[src/rtl/rs422_uart_rx.sv]
// RS-422 serial receive stage: synchronizes rxd, recovers 8N1 frames (LSB first) by
// sampling at bit centres, and presents each good byte with a one-cycle strobe.
module rs422_uart_rx #(
  parameter int CLKS_PER_BIT = 512,  // must be >= 8
  parameter int DATA_BITS    = 8     // must be >= 2
) (
  input  logic                 clk59m,
  input  logic                 rst,
  input  logic                 rxd,
  output logic [DATA_BITS-1:0] rx_data,
  output logic                 rx_valid,
  output logic                 frame_err,
  output logic                 rx_busy
);

  localparam int CNT_W = $clog2(CLKS_PER_BIT);
  localparam int BIT_W = (DATA_BITS > 1) ? $clog2(DATA_BITS) : 1;

  localparam logic [CNT_W-1:0] HALF_END = CNT_W'(CLKS_PER_BIT / 2 - 1);
  localparam logic [CNT_W-1:0] FULL_END = CNT_W'(CLKS_PER_BIT - 1);
  localparam logic [BIT_W-1:0] LAST_BIT = BIT_W'(DATA_BITS - 1);

  typedef enum logic [2:0] {
    IDLE,
    START,
    DATA,
    STOP,
    BREAK
  } state_t;

  state_t               state_q, state_d;
  logic                 rxd_m, rxd_s;
  logic [CNT_W-1:0]     clk_cnt_q, clk_cnt_d;
  logic [BIT_W-1:0]     bit_cnt_q, bit_cnt_d;
  logic [DATA_BITS-1:0] shift_q, shift_d;
  logic                 load_byte;
  logic                 err_pulse;

  // NOTE: every signal written here gets a default first, so no path leaves one
  // unassigned and no latch is inferred.
  always_comb begin
    state_d   = state_q;
    clk_cnt_d = clk_cnt_q + 1'b1;
    bit_cnt_d = bit_cnt_q;
    shift_d   = shift_q;
    load_byte = 1'b0;
    err_pulse = 1'b0;

    unique case (state_q)
      IDLE: begin
        clk_cnt_d = '0;
        if (!rxd_s) state_d = START;
      end
      START: begin
        // Line back high at mid start bit means it was a glitch, not a frame.
        if (clk_cnt_q == HALF_END) begin
          clk_cnt_d = '0;
          bit_cnt_d = '0;
          state_d   = rxd_s ? IDLE : DATA;
        end
      end
      DATA: begin
        if (clk_cnt_q == FULL_END) begin
          clk_cnt_d = '0;
          shift_d   = {rxd_s, shift_q[DATA_BITS-1:1]};
          if (bit_cnt_q == LAST_BIT) state_d = STOP;
          else bit_cnt_d = bit_cnt_q + 1'b1;
        end
      end
      STOP: begin
        // Leaving at stop-bit centre leaves half a bit to catch a back-to-back start.
        if (clk_cnt_q == FULL_END) begin
          clk_cnt_d = '0;
          if (rxd_s) begin
            load_byte = 1'b1;
            state_d   = IDLE;
          end else begin
            err_pulse = 1'b1;
            state_d   = BREAK;
          end
        end
      end
      BREAK: begin
        clk_cnt_d = '0;
        if (rxd_s) state_d = IDLE;
      end
      default: begin
        clk_cnt_d = '0;
        state_d   = IDLE;
      end
    endcase
  end

  assign rx_busy = (state_q != IDLE);

  // NOTE: sequential state uses non-blocking assignments so every flop samples
  // the pre-edge values, independent of statement order.
  always_ff @(posedge clk59m) begin
    if (!rst) begin
      state_q   <= IDLE;
      rxd_m     <= 1'b1;
      rxd_s     <= 1'b1;
      clk_cnt_q <= '0;
      bit_cnt_q <= '0;
      shift_q   <= '0;
      rx_data   <= '0;
      rx_valid  <= 1'b0;
      frame_err <= 1'b0;
    end else begin
      state_q   <= state_d;
      rxd_m     <= rxd;
      rxd_s     <= rxd_m;
      clk_cnt_q <= clk_cnt_d;
      bit_cnt_q <= bit_cnt_d;
      shift_q   <= shift_d;
      rx_valid  <= load_byte;
      frame_err <= err_pulse;
      if (load_byte) rx_data <= shift_q;
    end
  end

endmodule
[config.mk]
export PLATFORM = ihp-sg13g2
export DESIGN_NAME = rs422_uart_rx
export DESIGN_NICKNAME = d
export VERILOG_FILES = /design/src/rtl/rs422_uart_rx.sv
export SDC_FILE = /design/constraint.sdc
export NUM_CORES = 1
export LEC_CHECK = 0
export ABC_CLOCK_PERIOD_IN_PS = 3000
export BUFFER_PORTS_ARGS = -buffer_cell sg13g2_buf_2
export CORE_MARGIN = 30
export CORE_UTILIZATION = 38
export DETAILED_ROUTE_END_ITERATION = 8
export GPL_TIMING_DRIVEN = 0
export PLACE_DENSITY = 0.64
export SETUP_SLACK_MARGIN = 0.5
export SYNTH_ARGS = -nofsm -noshare
export SYNTH_HDL_FRONTEND = slang
export SYNTH_SLANG_ARGS = --single-unit
[constraint.sdc]
create_clock -name clk59m -period 3 [get_ports clk59m]
set_input_delay 0.45 -clock clk59m [delete_from_list [all_inputs] [get_ports clk59m]]
set_output_delay 0.45 -clock clk59m [all_outputs]
set_load 0.05 [all_outputs]
==> results of run 1 <==
-- registers in the layout, indices dropped and copies added (netlist names) --
name       cells
rx_data        8
bit_cnt_q      3
state_q        3
frame_err      1
rxd_m          1
rx_valid       1
rxd_s          1
shift_q        8
clk_cnt_q      9
-- worst max-delay path: stages, from the launching register on --
cell,delay [ps]
dfrbpq_1,240
nand4_1,140
buf_4,130
nor4_2,350
buf_8,170
buf_1,210
nand2b_1,130
a21oi_2,50
-- cell type report --
type | count | area [sq um] | share of cell area [%]
multi-input combinational | 117 | 1290 | 34.6
clock buffer | 9 | 131 | 3.51
buffer | 8 | 111 | 2.97
tie | 35 | 254 | 6.82
clock inverter | 5 | 27.2 | 0.731
inverter | 8 | 43.5 | 1.17
sequential | 35 | 1710 | 46.0
timing repair buffer | 18 | 154 | 4.14
-- power groups by stage --
| stage | registers [uW] | logic (uW) | clock network, uW |
|---|---|---|---|
| 5_1_grt | 630 | 24.3 | 250 |
| 3_3_place_gp | 639 | 19.9 | 0 |
| 6_report | 631 | 21.1 | 222 |
| 3_5_place_dp | 639 | 20.8 | 0 |
| 4_1_cts | 631 | 20.9 | 233 |
| 2_1_floorplan | 638 | 15.1 | 0 |
-- layout by cell type, fill, tap and decap left out --
cell,instances
nand2b_1,14
nor4_1,3
buf_8,1
nand3b_1,2
nor2_1,15
a221oi_1,2
nand2_1,4
nand4_1,4
buf_1,7
nand3_1,14
tiehi,35
nor3_1,1
nor3_2,1
a21oi_1,1
xnor2_1,2
dfrbpq_1,35
nor4_2,1
a21o_1,1
buf_4,14
xor2_1,5
and2_1,9
a21oi_2,8
nor2b_1,2
buf_2,13
inv_1,13
or2_1,2
mux2_1,12
o21ai_1,5
and3_1,1
nand2_2,8
-- worst max path at each step --
stage,endpoint,slack (ps)
after floorplan,rx_data[4],1920
after global placement,rx_data[4],1700
after detailed placement,rx_data[5],1430
after CTS,rx_data[5],1420
after global routing,rx_data[4],1320
final,rx_data[5],1450
-- per-layer routing --
layer	up-vias	global-route usage, %	wire length [um]
Metal1	693	-	-
Metal3	12	4.71	2030
Metal4	0	0	48
Metal2	490	7.52	2540
Metal5	-	0	0
-- through the flow --
step	util [%]	instances	setup slack, ps	hold WS, ps
after detailed placement	43.3	221	1430	267
after CTS	45.3	235	1420	279
final	45.3	235	1450	276
after floorplan	-	203	1920	253
after global routing	45.3	235	1320	295
after global placement	42.9	216	1700	259
-- cell families (layout without fill, tap and decap cells) --
kind of cell    after synthesis  in the layout
simple gates                 81             81
flops                        35             35
compound gates               17             17
buf+inv                      16             48
mux                          12             12
xor+xnor                      7              7
other cells                   1             35
==> flow_summary.yaml, run 1 <==
run_status:
  outcome: "completed"
synthesis:
  syn_area_sq_mm: 0.00317
  synth_mux_area_share_pct: 6.88
  yosys_warnings: 1
  synth_top_area_cell: "dfrbpq_1"
  synth-compound-area-share_pct: 6.70
  synth_comb_area_leader: "simple AND/OR/NAND/NOR gates"
  synthTopCellsByArea: "dfrbpq_1 (54%), mux2_1 (6.9%), nand2b_1 (4.0%)"
  synthCells: 169
  synth.top_cells.by_count: "dfrbpq_1 (35), nor2_1 (15), nand2b_1 (14), nand3_1 (14), mux2_1 (12)"
  synthXorXnorAreaFrac_pct: 3.21
  syn_avg_cell_area_sq_um: 18.7
  ys_seq_area_share_pct: 54.2
  yosysMostFrequentCell: "dfrbpq_1"
  yosysTopAreaCellShare_pct: 54.2
  yosys.area_share.simple_pct: 24.0
  synth_top_flop_cell: "dfrbpq_1"
  synth_seq_cells: 35
  yosysUniqueCellTypes: 29
sta:
  finalSetupViolCount: 0
  layout_worst_path_cycle_share_pct: 51.6
  drv_fanout: 0
  skew_ps: 4.18
  rsz0062_at_grt: "false"
  hold_viol_final: 0
  post-route-min-period_ps: 1550
  final_max_slew_viol_count: 0
  clock.fmax_ghz: 0.646
  worstMarginPinSlew_ps: 383
  max-slew-margin-rel_pct: 84.7
  finalSetupTns_ps: 0
critical_path:
  startpoint_type: "flip-flop"
  reg2reg_slack_ps: 1450
  crit_fanout: 8
  regToRegEndpoint: "rx_data[5]"
  rr_worst_depth: 7
  worstSetupPathType: "reg2reg"
  worstSetupEndpointType: "flip-flop"
  crit_required_ps: 3090
  timing.rr.start: "clk_cnt_q[3]"
  critPathArrivalTime_ps: 1640
  cp-startpoint: "clk_cnt_q[3]"
cts:
  cts.sinks: 35
  cts_inserted_buffers: 9
  cts.reportedPaths.clkPinSlew_ps: 40
  cts_setup_buffers: 0
  clock_latency_ps: 220
  tritoncts: "built"
  cts_root_buf: "buf_4"
  holdBufCountCts: 0
  htreeDepth: 3
  cts_resized: 0
  clockBufferDepth: 2
die:
  ioPinCount: 14
  num_rows: 24
  die_w_um: 151
  start_util_pct: 38.5
  dieArea_sq_mm: 0.0229
  die_h_um: 151
  tapCellCount: 0
  core_area_sq_mm: 0.00823
power_and_ir_drop:
  p_int_uw: 751
  leakagePower_uw: 0.295
  p_sw_uw: 123
  power.switching_fraction_pct: 14.1
  powerDensity_mw_per_mm2: 235
  seqPwrFrac_pct: 72.2
  combPwrFrac_pct: 2.4
  total_power_uw: 874
  p_clk_share_pct: 25.4
  ir_worst_vdd_v: 0.00145
cells_and_area:
  final_nets: 235
  final_area_sq_mm: 0.00372
  fill_cells: 499
  drive_gt1_share_pct: 19.6
  area_delta_synth_final_pct: 17.7
  insertedDiodeCount: 0
global_route:
  antenna_found_initial: 0
  grt_max_degree: 9
  grt.overflow.total: 0
  first_global_vias: 1300
  grt_pass1_wl_mm: 7.65
  grt.total_usage_pct: 2.98
detailed_routing:
  ant_nets: 0
  via_per_inst: 5.09
  drc: 0
  num_vias: 1195
  wl_per_cell_um: 19.6
  dr.first_iter.drc_count: 20
  dr.pass1.iters: 4
  drt_wl_total_mm: 4.61
placement:
  placed_cell_area_sq_mm: 0.00357
  dp_hpwl_mm: 3.51
  port_buffers: 13
  gp_congestion: 0.478
min_path:
  min_to: "rxd_s"
  min_from: "rxd_m"
  min_path_cells: 1
  hold_path_class: "reg2reg"
run:
  drv_cap: 0
Power figures use the tool's default switching activity.
==> run 2, diff against run 1 <==
Settings changed: ABC_CLOCK_PERIOD_IN_PS 3000 to 1500.
Clock period 3 ns to 1.5 ns, I/O delays scaled along.
==> run 2 against run 1 <==
First-iteration DRC count increased to 3.2 times the previous value; maximum frequency increased by 40%; sequential power increased by 100%; setup slack got worse by 1100 ps; final cell count increased by 7.2%; global-route usage increased by 0.11 points; sequential cell count unchanged; die area unchanged; largest power group unchanged; clock skew decreased by 1.6 ps.
==> flow_summary.yaml, run 2 (synthesized netlist as in run 1, its figures left out) <==
sta:
  max-slew-margin-rel_pct: 90.2
  drv_fanout: 0
  finalSetupTns_ps: 0
  final_max_slew_viol_count: 0
  skew_ps: 2.55
  hold_viol_final: 0
  clock.fmax_ghz: 0.905
  worstMarginPinSlew_ps: 245
  post-route-min-period_ps: 1100
  layout_worst_path_cycle_share_pct: 73.7
  rsz0062_at_grt: "true"
  finalSetupViolCount: 0
global_route:
  grt_max_degree: 9
  grtUsagemetal2_pct: 7.72
  use_metal3_pct: 4.89
  grt_pass1_wl_mm: 7.80
  grt.total_usage_pct: 3.08
  grt.overflow.total: 0
  grt-busiest-layer: "Metal2"
  antenna_found_initial: 0
  first_global_vias: 1320
  grt_use_metal4_pct: 0.0583
detailed_routing:
  drc: 0
  num_vias: 1287
  dr.first_iter.drc_count: 63
  drt_wl_total_mm: 5.04
  dr.pass1.iters: 5
  via_per_inst: 5.11
  wl_per_cell_um: 20.0
  ant_nets: 0
die:
  start_util_pct: 38.5
  die_h_um: 151
  core_area_sq_mm: 0.00823
  die_w_um: 151
  dieArea_sq_mm: 0.0229
  num_rows: 24
  ioPinCount: 14
  tapCellCount: 0
cts:
  tritoncts: "built"
  cts_inserted_buffers: 9
  cts_root_buf: "buf_4"
  clockBufferDepth: 2
  clock_latency_ps: 230
  holdBufCountCts: 0
  cts.reportedPaths.clkPinSlew_ps: 40
  htreeDepth: 3
  cts.sinks: 35
placement:
  port_buffers: 13
  dp_hpwl_mm: 3.34
  gp_congestion: 0.476
  placed_cells: 221
cells_and_area:
  drive_gt1_share_pct: 27.0
  fill_cells: 501
  final_cells: 252
  largest_reg_flops: 9
  reg.largest.list: "clk_cnt_q: 9 flops, rx_data: 8 flops, shift_q: 8 flops"
  insertedDiodeCount: 0
  area_delta_synth_final_pct: 26.8
  final_nets: 250
  layout_common_cells: "tiehi (35), dfrbpq_1 (28), buf_1 (16), buf_2 (16)"
  largest_register: "clk_cnt_q"
  mostFrequentLayoutCell: "tiehi"
power_and_ir_drop:
  powerDensity_mw_per_mm2: 444
  ir_worst_vdd_v: 0.00369
  leakagePower_uw: 0.278
critical_path:
  crit_slowest_cell: "dfrbpq_2"
  crit_required_ps: 1610
  worstSetupEndpointType: "flip-flop"
  startpoint_type: "flip-flop"
  critPathArrivalTime_ps: 1220
  worstSetupPathType: "reg2reg"
  critPathMaxStageDelay_ps: 190
  crit_fanout: 4
  crit_path_cell_trace: "nand4_1 > buf_4 > buf_8 > nor3_2 > buf_2 > mux2_1 > a21o_1"
min_path:
  hold_path_class: "in2reg"
run_status:
  outcome: "completed"
run:
  drv_cap: 0
-- run 2: path summary, 6_finish.rpt --
| kind | slack (ps) | depth (start not counted) | end | start |
|---|---|---|---|---|
| hold / removal | 150 | 2 | rxd_m | rxd |
| setup / recovery | 400 | 7 | state_q[0] | clk_cnt_q[4] |
| setup reg to reg | 400 | 7 | state_q[0] | clk_cnt_q[4] |
| hold reg to reg | 270 | 1 | rxd_s | rxd_m |
-- run 2: stage by stage --
stage | total power, uW | instance area (sq um) | util [%] | worst slack [ps] | hold slack (ps)
5_1_grt | 1840 | 4010 | 48.8 | 324 | 133
2_1_floorplan | 1310 | 3420 | - | 450 | 253
4_1_cts | 1790 | 3890 | 47.3 | 413 | 149
6_report | 1780 | 4010 | 48.8 | 395 | 152
3_5_place_dp | 1320 | 3580 | 43.5 | 11.3 | 269
3_3_place_gp | 1320 | 3540 | 43.0 | 257 | 255
-- run 2: repair_timing --
action                                  in CTS  in global routing
pin swaps                                    3                  3
endpoints found under the setup margin      22                 25
gates resized for setup                     13                 11
cloned                                       0                  0
setup buffers                               11                  4
-- run 2: layout make-up --
cell class | instances | area [sq um] | share of cell area (%)
repair buffers | 33 | 372 | 9.27
clock buffers | 11 | 145 | 3.62
clock inverters | 5 | 27.2 | 0.678
flip-flops and latches | 35 | 1730 | 43.0
multi-input cells | 117 | 1330 | 33.2
inverters | 8 | 43.5 | 1.08
plain buffers | 8 | 111 | 2.76
tie cells | 35 | 254 | 6.33
-- run 2: per-layer routing --
layer   routed length [um]  up-vias
Metal1                   -      727
Metal2                2670      545
Metal3                2270       15
Metal4                  92        0
Metal5                   0        -
-- run 2: worst max-delay path, delay by kind of cell, from the launching register on --
kind | cells | cell delay [ps]
and+or+nand+nor | 2 | 220
buffers and inverters | 3 | 310
AOI/OAI and AO/OA | 1 | 110
muxes | 1 | 160
DFF | 1 | 190
-- run 2: where the power goes --
part | switching [uW] | internal [uW]
Clock | 228 | 244
Sequential | 2.04 | 1260
Combinational | 33.0 | 14.1
